## src/rtl/uart_tx_arbiter_pkg.sv

```systemverilog
// Shared constants, state encoding and helpers for the UART TX frame arbiter.
package uart_tx_arbiter_pkg;

    localparam logic [1:0] SRC_ALARM = 2'd0;
    localparam logic [1:0] SRC_SAVE  = 2'd1;
    localparam logic [1:0] SRC_FETCH = 2'd2;
    localparam logic [1:0] SRC_LOC   = 2'd3;

    localparam logic [7:0] HEADER_DEFAULT    = 8'hAA;
    localparam logic [7:0] TYPE_BASE_DEFAULT = 8'h10;

    localparam int NUM_SRC     = 4;
    localparam int FRAME_BYTES = 4;

    typedef enum logic [1:0] {
        ST_IDLE = 2'd0,
        ST_SEND = 2'd1,
        ST_GAP  = 2'd2
    } arb_state_t;

    // Round-robin successor within sources 1..3; 3 wraps back to 1.
    function automatic logic [1:0] rr_next(input logic [1:0] id);
        return (id == SRC_LOC) ? SRC_SAVE : 2'(id + 2'd1);
    endfunction

endpackage

```

## src/rtl/uart_tx_arbiter_rr_pick3.sv

```systemverilog
// Combinational round-robin selector over sources 1..3, starting after i_ptr.
module rr_pick3
    import uart_tx_arbiter_pkg::*;
(
    input  logic [3:1] i_pending,
    input  logic [1:0] i_ptr,
    output logic       o_valid,
    output logic [1:0] o_id
);

    always_comb begin
        logic [1:0] cand;
        logic       hit;
        o_valid = 1'b0;
        o_id    = SRC_SAVE;
        cand    = i_ptr;
        hit     = 1'b0;
        for (int k = 0; k < 3; k++) begin
            cand = rr_next(cand);
            case (cand)
                SRC_SAVE:  hit = i_pending[1];
                SRC_FETCH: hit = i_pending[2];
                SRC_LOC:   hit = i_pending[3];
                default:   hit = 1'b0;
            endcase
            if (hit && !o_valid) begin
                o_valid = 1'b1;
                o_id    = cand;
            end
        end
    end

endmodule

```

## src/rtl/uart_tx_arbiter.sv

```systemverilog
// Shares the UART TX byte channel among four event sources, sending
// 4-byte frames (header, type, payload, checksum) with an idle gap after each.
//
// state   | meaning
// --------+------------------------------------------------------------
// ST_IDLE | no frame in flight; arbitrate pending sources each cycle
// ST_SEND | streaming frame bytes 0..3 over the valid/ready handshake
// ST_GAP  | enforced idle spacing after a frame; busy stays high
module uart_tx_arbiter
    import uart_tx_arbiter_pkg::*;
#(
    parameter logic [7:0] HEADER     = HEADER_DEFAULT,
    parameter logic [7:0] TYPE_BASE  = TYPE_BASE_DEFAULT,
    parameter int         GAP_CYCLES = 16
) (
    input  logic       i_clk,
    input  logic       i_rst_n,
    input  logic [3:0] i_req,
    input  logic [7:0] i_payload0,
    input  logic [7:0] i_payload1,
    input  logic [7:0] i_payload2,
    input  logic [7:0] i_payload3,
    output logic [7:0] o_tx_data,
    output logic       o_tx_valid,
    input  logic       i_tx_ready,
    output logic       o_busy,
    output logic [1:0] o_grant_id,
    output logic       o_frame_done,
    output logic       o_drop
);

    localparam logic [15:0] GAP_LOAD = (GAP_CYCLES > 0) ? 16'(GAP_CYCLES - 1) : 16'd0;

    arb_state_t r_state;
    arb_state_t w_state_nxt;

    logic [3:0]  r_pending;
    logic [7:0]  r_payload [NUM_SRC];
    logic [1:0]  r_ptr;
    logic [1:0]  r_grant_id;
    logic [7:0]  r_frame_pay;
    logic [1:0]  r_byte_idx;
    logic [15:0] r_gap_cnt;
    logic        r_frame_done;
    logic        r_drop;

    logic [7:0]  w_pay_in [NUM_SRC];
    logic        w_rr_valid;
    logic [1:0]  w_rr_id;
    logic        w_any;
    logic        w_grant;
    logic [1:0]  w_win;
    logic [3:0]  w_clr_mask;
    logic        w_accept;
    logic        w_last_accept;
    logic [7:0]  w_type;
    logic [7:0]  w_byte;

    assign w_pay_in[0] = i_payload0;
    assign w_pay_in[1] = i_payload1;
    assign w_pay_in[2] = i_payload2;
    assign w_pay_in[3] = i_payload3;

    rr_pick3 u_rr_pick3 (
        .i_pending (r_pending[3:1]),
        .i_ptr     (r_ptr),
        .o_valid   (w_rr_valid),
        .o_id      (w_rr_id)
    );

    // Alarm has strict priority and never disturbs the round-robin pointer.
    assign w_any         = r_pending[SRC_ALARM] | w_rr_valid;
    assign w_win         = r_pending[SRC_ALARM] ? SRC_ALARM : w_rr_id;
    assign w_grant       = (r_state == ST_IDLE) && w_any;
    assign w_clr_mask    = w_grant ? (4'b0001 << w_win) : 4'b0000;
    assign w_accept      = (r_state == ST_SEND) && i_tx_ready;
    assign w_last_accept = w_accept && (r_byte_idx == 2'(FRAME_BYTES - 1));

    always_comb begin
        w_state_nxt = r_state;
        case (r_state)
            ST_IDLE: if (w_any) w_state_nxt = ST_SEND;
            ST_SEND: if (w_last_accept) w_state_nxt = (GAP_CYCLES > 0) ? ST_GAP : ST_IDLE;
            ST_GAP:  if (r_gap_cnt == 16'd0) w_state_nxt = ST_IDLE;
            default: w_state_nxt = ST_IDLE;
        endcase
    end

    assign w_type = TYPE_BASE | {6'd0, r_grant_id};

    always_comb begin
        w_byte = HEADER;
        case (r_byte_idx)
            2'd0:    w_byte = HEADER;
            2'd1:    w_byte = w_type;
            2'd2:    w_byte = r_frame_pay;
            2'd3:    w_byte = w_type ^ r_frame_pay;
            default: w_byte = HEADER;
        endcase
    end

    always_ff @(posedge i_clk or negedge i_rst_n) begin
        if (!i_rst_n) begin
            r_state      <= ST_IDLE;
            r_pending    <= 4'b0000;
            for (int i = 0; i < NUM_SRC; i++) r_payload[i] <= 8'h00;
            r_ptr        <= SRC_LOC;
            r_grant_id   <= SRC_ALARM;
            r_frame_pay  <= 8'h00;
            r_byte_idx   <= 2'd0;
            r_gap_cnt    <= 16'd0;
            r_frame_done <= 1'b0;
            r_drop       <= 1'b0;
        end else begin
            r_state      <= w_state_nxt;
            r_frame_done <= w_last_accept;
            // A req on the source being granted re-arms it rather than dropping.
            r_drop       <= |(i_req & r_pending & ~w_clr_mask);
            r_pending    <= (r_pending & ~w_clr_mask) | i_req;
            for (int i = 0; i < NUM_SRC; i++) begin
                if (i_req[i]) r_payload[i] <= w_pay_in[i];
            end
            if (w_grant) begin
                r_grant_id  <= w_win;
                r_frame_pay <= r_payload[w_win];
                if (w_win != SRC_ALARM) r_ptr <= w_win;
            end
            if (w_grant) begin
                r_byte_idx <= 2'd0;
            end else if (w_accept) begin
                r_byte_idx <= 2'(r_byte_idx + 2'd1);
            end
            if (w_last_accept) begin
                r_gap_cnt <= GAP_LOAD;
            end else if ((r_state == ST_GAP) && (r_gap_cnt != 16'd0)) begin
                r_gap_cnt <= r_gap_cnt - 16'd1;
            end
        end
    end

    assign o_tx_valid   = (r_state == ST_SEND);
    assign o_tx_data    = (r_state == ST_SEND) ? w_byte : 8'h00;
    assign o_busy       = (r_state != ST_IDLE);
    assign o_grant_id   = r_grant_id;
    assign o_frame_done = r_frame_done;
    assign o_drop       = r_drop;

endmodule

```

## config.mk

```make
export PLATFORM = asap7
export DESIGN_NAME = uart_tx_arbiter
export DESIGN_NICKNAME = d
export VERILOG_FILES = /design/src/rtl/uart_tx_arbiter_pkg.sv /design/src/rtl/uart_tx_arbiter_rr_pick3.sv /design/src/rtl/uart_tx_arbiter.sv
export SDC_FILE = /design/constraint.sdc
export NUM_CORES = 1
export LEC_CHECK = 0
export BUFFER_PORTS_ARGS = -buffer_cell BUFx2_ASAP7_75t_R
export CAP_MARGIN = 25
export CORE_MARGIN = 1
export CORE_UTILIZATION = 40
export CORNER = WC
export DETAILED_ROUTE_END_ITERATION = 7
export RECOVER_POWER = 50
export SETUP_SLACK_MARGIN = 15.0
export SYNTH_ARGS = -nofsm -noshare
export SYNTH_HDL_FRONTEND = slang
export SYNTH_SLANG_ARGS = --single-unit
```

## constraint.sdc

```tcl
# times in ps, capacitances in fF
create_clock -name i_clk -period 540 [get_ports i_clk]
set_input_delay 54 -clock i_clk [delete_from_list [all_inputs] [get_ports i_clk]]
set_output_delay 54 -clock i_clk [all_outputs]
set_load 2 [all_outputs]
```

==> results of run 1 <==
[area by class of cell]
class                   count  area share, %
multi-input cells         239           38.1
tie cells                  70           4.53
inverters                  30           2.11
repair buffers             89           9.60
flip-flops and latches     70           39.2
clock inverters             5          0.712
clock buffers              11           1.96
well taps                  86           3.71
[per-layer routing]
metal / routed length (um) / global-route usage [%] / vias to the layer above
M7: 0 / 0 / -
M6: 0 / 0 / 0
M5: 37 / 2.50 / 0
M4: 86 / 2.61 / 34
M3: 511 / 13.0 / 217
M2: 500 / 18.8 / 2222
M1: - / - / 1485
[cell usage in the layout, fill, tap and decap left out, drive strengths merged, types with 3 or more instances in the layout]
master / instances
BUF: 100
AND4: 7
AO21: 47
OR2: 6
OA31: 10
NAND2: 19
AOI21: 5
DFFASRHQN: 70
AOI211: 17
NOR2: 38
INV: 35
AND2: 6
AO221: 3
AND3: 29
OR3: 13
OA21: 11
TIEHI: 70
OAI21: 10
OA211: 9
[repair_timing]
item                                   4_1_cts  5_1_grt
endpoints found under the hold margin       56        0
setup endpoints to repair                    0        0
hold buffers                                33        0
resized for setup                            0        0
[per-stage QoR]
stage          cells  cell area [um2]  hold slack, ps  total power [uW]
2_1_floorplan    435             59.2            11.2               110
3_3_place_gp     551             63.5            88.7               118
3_5_place_dp     551             63.5            89.0               118
4_1_cts          600             67.7            5.74               207
5_1_grt          600             67.6            2.19               213
6_report         600             67.6            9.21               205
[report_power, final]
| part | switching, uW | internal [uW] |
|---|---|---|
| Clock | 46.6 | 39.9 |
| Sequential | 4.90 | 90.3 |
| Combinational | 11.9 | 11.1 |
[cell usage after synthesis (2+ instances only)]
library cell / count / area (um2)
DFFASRHQNx1: 70 / 26.5
AO21x1: 46 / 4.02
NOR2x1: 38 / 3.32
AND3x1: 29 / 2.54
INVx1: 27 / 1.18
BUFx2: 18 / 1.31
NAND2x1: 18 / 1.57
AOI211x1: 17 / 2.97
OR3x1: 13 / 1.14
OA21x2: 11 / 1.12
OA31x2: 10 / 2.19
OAI21x1: 10 / 1.17
OA211x2: 9 / 1.05
AND4x1: 7 / 0.714
BUFx6f: 6 / 0.875
OR2x2: 6 / 0.525
AOI21x1: 5 / 0.583
AND2x2: 4 / 0.350
AND2x4: 2 / 0.292
AO221x1: 2 / 0.292
[flip-flops by register name, indices dropped and copies added, names as in the netlist]
name          cells
r_payload        32
r_state           2
r_frame_pay       8
r_ptr             2
r_byte_idx        2
o_grant_id        2
o_drop            1
r_pending         4
r_gap_cnt        16
o_frame_done      1
[worst register-to-register path, stage by stage (launching register included)]
cell and delay (ps):
DFFASRHQNx1 133, OAI21x1 37, AO221x1 108, NAND2x2 89
AOI211x1 41, OA31x2 52
[cells by family (layout without fill, tap and decap cells)]
group | Yosys count | in the layout | share of synthesized area [%]
other | 1 | 70 | 0.0779
AND/OR/NAND/NOR | 123 | 123 | 20.6
XOR/XNOR | 1 | 1 | 0.285
AO/OA/AOI/OAI | 115 | 115 | 25.0
flip-flops | 70 | 70 | 47.2
buffers and inverters | 56 | 135 | 6.80
[worst max-delay path by stage]
stage	start	to	slack, ps	cells past startpoint
3_3_place_gp	r_pending[3]	r_frame_pay[7]	87	5
4_1_cts	r_byte_idx[1]	o_tx_data[0]	52	4
2_1_floorplan	r_state[0]	r_gap_cnt[3]	127	7
5_1_grt	r_pending[3]	r_frame_pay[7]	36	5
3_5_place_dp	r_pending[3]	r_frame_pay[7]	64	5
6_report	r_pending[3]	r_frame_pay[7]	52	5
==> results.tsv, run 1 <==
stage	metric	value	unit
outcome	status	finished, violations left	
outcome	failing checks	max-slew violations	
critical_path	critical-path cell list	OAI21x1, AO221x1, NAND2x2, AOI211x1, OA31x2	
pwr	maximum VDD drop	1.38	mV
clocking	CTS Sinks	70	
placement	dpl ws	63.7	ps
timing	crit share post-route	90.4	%
clocking	Reg clk slew, reported paths	37	ps
timing	final setup TNS	0	ps
clocking	cts bufs inserted	9	
floorplan	total die area	192	um2
floorplan	Die W	13.9	um
routing	first-iteration detailed-routing DRC count	92	
synth	synth unique cells	38	
critical_path	Worst Path Max Fanout	16	
timing	Max Transition Viols Final	47	
timing	Final WS setup	52.0	ps
critical_path	biggest cell delay along the critical path	133	ps
clocking	# H-tree levels	3	
critical_path	Critical Path RT	605	ps
floorplan	core footprint	137	um2
finish	multi-input logic area	25.8	um2
finish	final core utilization	49.5	%
min_path	HP Start	i_payload2[4]	
critical_path	RR Startpoint	r_pending[3]	
critical_path	CP Capture Type	flop	
floorplan	I/O pin cnt	53	
clocking	CTS tree	built	
timing	final setup fails	0	
timing	RSZ-0062 raised after global routing	false	
synth	cell area after synthesis	56.2	um2
clocking	clk buf depth	2	
synth	synthesized flop and latch total	70	
finish	Post-layout nets	548	
clocking	later-pin clock latency in the skew report	94	ps
routing	1st-pass router iterations	3	
grt	first-pass GRT wire length	1820	um
placement	IO buf count	52	
run	number of max-cap violations	0	
placement	DP HPWL	812	um
routing	drt total wl	1140	um
routing	DR WL/cell	1.89	um
pwr	Leak	0.691	uW
floorplan	Initial Utilization	41.1	%
clocking	CTS root buffer	BUFx4	
synth	Synth Flop Type	DFFASRHQNx1	
placement	gpl congestion	0.534	
min_path	hold path cells	3	
floorplan	Std-Cell Rows	43	
floorplan	height of the die	13.9	um
timing	Hold Fails Final Rpt	0	
clocking	Setup Buffers After CTS	0	
critical_path	Worst Path Arrival	553	ps
routing	vias	3958	
critical_path	CP Class	reg -> reg	
grt	total global routing track utilization	7.45	%
critical_path	Slowest-stage cell, CP	DFFASRHQNx1	
synth	mean post-synth cell area	0.153	um2
grt	largest net degree at the start of global routing	47	
critical_path	Buf/Inv on CP	0	
grt	total grt overflow	0	
critical_path	critical path launch point type	flop	
synth	FFs w/ async S/R, synth	100	%
finish	Seq. cell area	26.5	um2
finish	Layout Area Growth over Synthesis	20.3	%
timing	Slew HR	-8.06	%
timing	Fmax	2.05	GHz
synth	Cells after Synth	366	
min_path	Hold WC Path Type	in -> reg	
timing	min cycle time layout	488	ps
synth	Ys Warns	1	
timing	Slew @ Worst Pin	346	ps
finish	proportion of layout cells with a drive suffix above 1	30.5	%
routing	Via density	6.60	
routing	Post-DRT Antenna Nets	0	
timing	clk_skew	6.62	ps
finish	antenna cell count	0	
pwr	PwrDens	3040	mW/mm2
routing	DRC viols	0	
critical_path	crit-path leading delay family	compound AO/OA/AOI/OAI gates	
grt	vias in the first global route	3657	
critical_path	R2R cell count	5	
min_path	worst hold endpoint	r_payload[12]	
finish	Fillers	696	
critical_path	Worst R2R End	r_frame_pay[7]	
critical_path	R2R Setup Slk	52	ps
synth	Seq/Total Area, Yosys	47.2	%
No activity file was read; power rests on OpenSTA's default activity.
==> inputs of run 2 (changes only) <==
Settings changed: ABC_AREA set to 1, SLEW_MARGIN set to 5.
==> run 2 against run 1 <==
The run still ends with max-slew violations unresolved. Synthesized cell count increased by 12%. Via count rose by 1.8%. Global-route usage decreased by 0.28 points. Sequential power is 4.1% higher. Area after synthesis is 4.7% higher. Worst hold slack improved by 2.8 ps. Combinational power grew 11%. First-iteration DRC count is 4.3% higher. Utilization is 1.5 points higher. Non-clock buffer count grew 24. Power increased by 1.2%. Critical path type unchanged.
==> results.tsv, run 2 <==
stage	metric	value	unit	change
outcome	status	finished, violations left		unchanged
outcome	failing checks	max-slew violations		unchanged
routing	drt total wl	1120	um	was 1140 um
clocking	# H-tree levels	3		unchanged
synth	Area contributors post-synth	DFFASRHQNx1 (45%), NOR2x1 (11%), AO21x1 (7.4%), AOI21x1 (6.7%), NAND2x1 (5.5%)		was DFFASRHQNx1 (47%), AO21x1 (7.2%), NOR2x1 (5.9%), AOI211x1 (5.3%), AND3x1 (4.5%)
synth	synthesized flop and latch total	70		unchanged
clocking	CTS Sinks	70		unchanged
critical_path	critical-path cell list	BUFx3, NAND2x2, AND2x4, INVx2, OAI21x1, INVx1, NAND2x1, NOR3x1, OAI21x1, NOR2x1, NAND2x1, AOI21x1, NAND2x1		was OAI21x1, AO221x1, NAND2x2, AOI211x1, OA31x2
finish	proportion of layout cells with a drive suffix above 1	28.0	%	was 30.5%
finish	largest reg by FF count	r_payload		unchanged
critical_path	critical path launch point type	flop		unchanged
critical_path	Slowest-stage cell, CP	DFFASRHQNx1		unchanged
synth	mean post-synth cell area	0.144	um2	was 0.153 um2
placement	dpl ws	9.26	ps	was 63.7 ps
pwr	total power	208	uW	was 205 uW
run	number of max-cap violations	0		unchanged
timing	clk_skew	6.50	ps	was 6.62 ps
timing	final setup fails	0		unchanged
finish	Top Registers	r_payload (32), r_gap_cnt (16), r_frame_pay (8)		unchanged
synth	FFs w/ async S/R, synth	100	%	unchanged
grt	total global routing track utilization	7.16	%	was 7.45%
grt	largest net degree at the start of global routing	50		was 47
routing	Post-DRT Antenna Nets	0		unchanged
placement	IO buf count	52		unchanged
clocking	cts bufs inserted	9		unchanged
timing	crit share post-route	94.1	%	was 90.4%
clocking	Reg clk slew, reported paths	35	ps	was 37 ps
clocking	CTS root buffer	BUFx4		unchanged
min_path	Hold WC Path Type	in -> reg		unchanged
floorplan	I/O pin cnt	53		unchanged
critical_path	Critical Path RT	604	ps	was 605 ps
floorplan	core footprint	144	um2	was 137 um2
synth	top post-synthesis cells by count	NOR2x1 (74), DFFASRHQNx1 (70), AO21x1 (50)		was DFFASRHQNx1 (70), AO21x1 (46), NOR2x1 (38)
critical_path	most used cell, CP	NAND2x1		
clocking	later-pin clock latency in the skew report	93	ps	was 94 ps
floorplan	height of the die	14.1	um	was 13.9 um
critical_path	Setup crit start	r_ptr[0]		was r_pending[3]
pwr	Leak	0.800	uW	was 0.691 uW
critical_path	biggest cell delay along the critical path	97	ps	was 133 ps
clocking	CTS tree	built		unchanged
grt	first-pass GRT wire length	1800	um	was 1820 um
routing	first-iteration detailed-routing DRC count	96		was 92
routing	DRC viols	0		unchanged
finish	most frequent cells in the layout	BUFx2 (103), NOR2x1 (73), DFFASRHQNx1 (70), TIEHIx1 (70), AO21x1 (50)		was BUFx2 (89), DFFASRHQNx1 (70), TIEHIx1 (70), AO21x1 (46), NOR2x1 (38)
grt	total grt overflow	0		unchanged
grt	vias in the first global route	3838		was 3,657
timing	min cycle time layout	508	ps	was 488 ps
clocking	clk buf depth	2		unchanged
finish	Post-layout nets	623		was 548
synth	area leader, netlist	DFFASRHQNx1		unchanged
critical_path	R2R Setup Slk	32	ps	was 52 ps
timing	Final WS setup	31.7	ps	was 52.0 ps
timing	Max Transition Viols Final	50		was 47
pwr	maximum VDD drop	0.901	mV	was 1.38 mV
synth	synth unique cells	31		was 38
floorplan	Die W	14.1	um	was 13.9 um
timing	RSZ-0062 raised after global routing	true		was false
finish	Layout Area Growth over Synthesis	24.4	%	was 20.3%
critical_path	crit-path leading delay family	simple AND/OR/NAND/NOR gates		was compound AO/OA/AOI/OAI gates
routing	vias	4031		was 3,958
critical_path	Buf/Inv on CP	3		was 0
finish	antenna cell count	0		unchanged
synth	Synth Flop Type	DFFASRHQNx1		unchanged
critical_path	Worst Path Arrival	572	ps	was 553 ps
placement	gpl congestion	0.519		was 0.534
pwr	PwrDens	2840	mW/mm2	was 3040 mW/mm2
routing	1st-pass router iterations	3		unchanged
critical_path	RR Startpoint	r_ptr[0]		was r_pending[3]
floorplan	Initial Utilization	40.9	%	was 41.1%
timing	Slew @ Worst Pin	356	ps	was 346 ps
critical_path	CP Capture Type	flop		unchanged
timing	final setup TNS	0	ps	unchanged
routing	Via density	5.95		was 6.60
synth	Seq/Total Area, Yosys	45.1	%	was 47.2%
synth	count leader, synth	NOR2x1		was DFFASRHQNx1
timing	Slew HR	-11.3	%	was -8.06%
timing	Hold Fails Final Rpt	0		unchanged
floorplan	Std-Cell Rows	44		was 43
synth	cell area after synthesis	58.8	um2	was 56.2 um2
routing	DR WL/cell	1.66	um	was 1.89 um
placement	DP HPWL	828	um	was 812 um
synth	top-area cell type share of the netlist area	45.1	%	was 47.2%
min_path	HP Start	i_payload1[3]		was i_payload2[4]
synth	Ys Warns	1		unchanged
finish	Largest register FFs	32		unchanged
finish	most common cell after layout, fill and taps aside	BUFx2		unchanged
critical_path	Worst Path Max Fanout	5		was 16
timing	Fmax	1.97	GHz	was 2.05 GHz
critical_path	CP Class	reg -> reg		unchanged
floorplan	total die area	200	um2	was 192 um2
synth	Cells after Synth	409		was 366
run 2: cell count changes after synthesis, moves of 10 or more:
cell,delta
OA31x2,-10
OAI21x1,+17
OR3x1,-13
OA21x2,-10
INVx1,+15
AND3x1,-21
AOI21x1,+29
NAND2x1,+19
AOI211x1,-17
NOR2x1,+36
run 2: logic make-up after synthesis:
logic type / after synthesis / share of synthesized area (%)
other: 1 / 0.0743
AND/OR/NAND/NOR: 146 / 24.3
AO/OA/AOI/OAI: 116 / 20.6
buffers and inverters: 65 / 6.99
XOR/XNOR: 11 / 3.00
flip-flops: 70 / 45.1
run 2: metal layers:
layer  vias up  GRT usage, %  wire length (um)
M4          42          1.98                75
M1        1588             -                 -
M6           0             0                 0
M2        2228          16.0               447
M5           0          2.60                37
M3         173          14.4               560
M7           -             0                 0
run 2: worst reg2reg max path, stage delays in order, from the launching register on:
cell and delay (ps):
DFFASRHQNx1 97, BUFx3 43, NAND2x2 29, AND2x4 39, INVx2 15, OAI21x1 24
INVx1 21, NAND2x1 29, NOR3x1 25, OAI21x1 43, NOR2x1 42, NAND2x1 32
AOI21x1 23, NAND2x1 19
run 2: stage by stage:
step                      hold WS, ps  cells  cell area [um2]  util (%)
after floorplan                  11.2    478             61.9         -
after global placement           85.4    614             67.5      47.0
after detailed placement         88.8    614             67.5      47.0
after CTS                        7.02    666             71.9      50.1
after global routing             4.28    677             73.2      50.9
final                            12.0    677             73.2      50.9
run 2: repair_timing:
| item | CTS | global route |
|---|---|---|
| cloned | 0 | 1 |
| setup buffers | 3 | 10 |
| hold buffers | 33 | 0 |
| setup endpoints to repair | 9 | 26 |
| pin swaps | 1 | 7 |
| endpoints found under the hold margin | 33 | 0 |
| resized for setup | 2 | 11 |
run 2: final timing paths:
| kind | endpoint | cells after the start |
|---|---|---|
| worst max-delay path | o_drop | 13 |
| worst min-delay path | r_payload[19] | 3 |
| worst max register to register | o_drop | 13 |
| worst min register to register | r_gap_cnt[8] | 1 |
| max in group asynchronous | r_payload[7] | 3 |
| min in group asynchronous | r_gap_cnt[5] | 2 |
run 2: report_power, final:
part           internal [uW]  switching (uW)  total (uW)  leakage (uW)
combinational           12.1            13.5        26.2         0.603
clock                   38.5            43.7        82.2        0.0286
sequential              94.5            4.69        99.3         0.169
total                    145            61.8         208         0.800
run 2: final cells by class:
cell class	instances	area, um2
Multi-Input combinational cell	273	28.3
Inverter	47	2.20
Tie cell	70	3.06
Tap cell	88	2.57
Clock buffer	11	1.33
Fill cell	790	70.5
Clock inverter	5	0.365
Timing Repair Buffer	113	8.85
Sequential cell	70	26.5
==> inputs of run 3 (changes only) <==
Settings changed: BUFFER_PORTS_ARGS -buffer_cell BUFx2_ASAP7_75t_R to -buffer_cell BUFx3_ASAP7_75t_R, RECOVER_POWER 50 to unset, SLEW_MARGIN 5 to 10.
==> run 3 against run 2 <==
The run now ends clean. Worst hold slack got worse by 3.3 ps. Maximum frequency decreased by 1.2%. Cell count increased by 1.2%. Combinational power increased by 7%. Count of clock-buffer cells in the layout increased by 2. Critical path depth decreased by 1. Sequential power about the same. Clock skew increased by 0.56 ps. Via count increased by 0.84%. Non-clock buffer count increased by 7. Die area unchanged. Routed wire length increased by 1.6%. Highest routed layer unchanged.
==> results.tsv, run 3 (same netlist as run 2, synthesis figures left out) <==
stage	metric	value	unit	change
routing	routed length on M3	569	um	was 560 um
timing	Slew @ Worst Pin	222	ps	was 356 ps
pwr	PwrDens	2940	mW/mm2	was 2840 mW/mm2
pwr	maximum VDD drop	0.891	mV	was 0.901 mV
timing	Final WS setup	25.6	ps	was 31.7 ps
critical_path	CP Class	reg -> reg		unchanged
clocking	clk buf depth	2		unchanged
routing	routed wl M4	74	um	was 75 um
routing	Via density	5.93		was 5.95
finish	antenna cell count	0		unchanged
pwr	Sw Pwr	62.6	uW	was 61.8 uW
grt	total global routing track utilization	7.33	%	was 7.16%
floorplan	total die area	200	um2	unchanged
placement	DP HPWL	826	um	was 828 um
pwr	sw frac	28.3	%	was 29.8%
critical_path	critical path launch point type	flop		unchanged
routing	DR WL/cell	1.66	um	about the same
outcome	status	complete, no violations		was finished, violations left
critical_path	Worst Path Max Fanout	7		was 5
grt	vias in the first global route	3858		was 3,838
finish	Top Registers	r_payload (32), r_gap_cnt (16), r_frame_pay (8)		unchanged
finish	Post-layout nets	631		was 623
finish	Largest register FFs	32		unchanged
routing	M2 wire length	456	um	was 447 um
floorplan	Initial Utilization	40.9	%	unchanged
floorplan	height of the die	14.1	um	unchanged
routing	DRC viols	0		unchanged
floorplan	I/O pin cnt	53		unchanged
floorplan	Die W	14.1	um	unchanged
routing	first-iteration detailed-routing DRC count	70		was 96
pwr	internal power	158	uW	was 145 uW
critical_path	CP Capture Type	flop		unchanged
pwr	Flop pwr share	44.9	%	was 47.8%
placement	gpl congestion	0.542		was 0.519
clocking	CTS tree	built		unchanged
timing	Slew HR	30.6	%	was -11.3%
timing	Hold Fails Final Rpt	0		unchanged
grt	total grt overflow	0		unchanged
pwr	Comb pwr share	12.7	%	was 12.6%
finish	most frequent cells in the layout	DFFASRHQNx1 (70), TIEHIx1 (70), NOR2x1 (68), BUFx3 (56), BUFx2 (56)		was BUFx2 (103), NOR2x1 (73), DFFASRHQNx1 (70), TIEHIx1 (70), AO21x1 (50)
clocking	Reg clk slew, reported paths	36	ps	was 35 ps
clocking	cts bufs inserted	9		unchanged
run	number of max-cap violations	0		unchanged
routing	drt total wl	1140	um	was 1120 um
critical_path	Critical Path RT	606	ps	was 604 ps
placement	dpl ws	11.5	ps	was 9.26 ps
routing	vias	4065		was 4,031
routing	1st-pass router iterations	2		was 3
critical_path	R2R Setup Slk	26	ps	was 32 ps
pwr	Leak	0.868	uW	was 0.800 uW
grt	first-pass GRT wire length	1840	um	was 1800 um
grt	largest net degree at the start of global routing	45		was 50
clocking	CTS root buffer	BUFx4		unchanged
finish	Fillers	777		was 790
clocking	CTS Sinks	70		unchanged
timing	min cycle time layout	514	ps	was 508 ps
timing	Fmax	1.94	GHz	was 1.97 GHz
finish	largest reg by FF count	r_payload		unchanged
timing	Max Transition Viols Final	0		was 50
clocking	# H-tree levels	3		unchanged
timing	RSZ-0062 raised after global routing	true		unchanged
pwr	Clk pwr share	42.4	%	was 39.6%
placement	IO buf count	52		unchanged
pwr	total power	221	uW	was 208 uW
critical_path	Worst Path Arrival	580	ps	was 572 ps
timing	crit share post-route	95.3	%	was 94.1%
finish	fin cells	685		was 677
min_path	Hold WC Path Type	in -> reg		unchanged
routing	Post-DRT Antenna Nets	0		unchanged
clocking	later-pin clock latency in the skew report	93	ps	about the same
timing	final setup fails	0		unchanged
finish	Layout Area Growth over Synthesis	28.2	%	was 24.4%
timing	final setup TNS	0	ps	unchanged
finish	proportion of layout cells with a drive suffix above 1	30.0	%	was 28.0%
floorplan	core footprint	144	um2	unchanged
floorplan	Std-Cell Rows	44		unchanged
placement	dpl cells	616		was 614
timing	clk_skew	7.07	ps	was 6.50 ps
## run 3: critical path, stage by stage (launching register included)
cell,delay (ps)
DFFASRHQNx1,114
INVx3,32
NOR2x2,27
NAND2x2,24
OAI21x1,24
AOI21x1,33
NAND2x1,26
OAI21x1,41
NOR3x2,50
BUFx6f,51
AOI21x1,24
AOI21x1,18
AOI21x1,18
## run 3: path summary, 6_finish.rpt
check | start | to | cells after the start
max reg2reg | r_ptr[1] | r_frame_pay[1] | 12
min reg2reg | r_gap_cnt[8] | r_gap_cnt[8] | 1
max | r_ptr[1] | r_frame_pay[1] | 12
max in group asynchronous | i_rst_n | r_gap_cnt[8] | 3
min in group asynchronous | i_rst_n | r_gap_cnt[3] | 2
min | i_payload2[5] | r_payload[13] | 3
## run 3: cell type report
type,instances,area [um2],area share [%]
timing repair buffer,120,10.3,13.6
clock inverter,3,0.248,0.329
tap,88,2.57,3.40
sequential,70,26.5,35.2
clock buffer,13,1.74,2.30
inverter,47,2.23,2.96
tie,70,3.06,4.06
multi-input combinational,274,28.8,38.2
## run 3: power groups by stage
| stage | Clock [uW] | Combinational (uW) | Sequential [uW] |
|---|---|---|---|
| 6_report | 93.9 | 28.1 | 99.4 |
| 3_5_place_dp | 0 | 24.6 | 102 |
| 4_1_cts | 95.2 | 27.8 | 99.2 |
| 2_1_floorplan | 0 | 16.3 | 101 |
| 5_1_grt | 98.9 | 29.9 | 99.7 |
| 3_3_place_gp | 0 | 24.5 | 102 |
## run 3: repair_timing
item | 4_1_cts | 5_1_grt
setup buffers | 1 | 15
pin swaps | 0 | 17
endpoints found under the hold margin | 73 | 0
resized for setup | 0 | 23
gates cloned | 0 | 4
hold buffers | 33 | 0
setup endpoints to repair | 11 | 30
## run 3: metal layers
layer,global-route usage (%),up-vias,part of all wire (%)
M1,-,1604,-
M2,16.7,2258,40
M3,14.2,161,50
M4,2.29,42,6.5
M5,2.83,0,3.4
M6,0,0,0
M7,0,-,0
## run 3: through the flow
step / hold WS [ps] / util [%] / area [um2]
2_1_floorplan: 11.2 / - / 61.9
3_3_place_gp: 86.7 / 47.7 / 68.5
3_5_place_dp: 87.1 / 47.7 / 68.5
4_1_cts: 5.46 / 50.8 / 73.0
5_1_grt: 0.417 / 52.5 / 75.4
6_report: 8.72 / 52.5 / 75.4
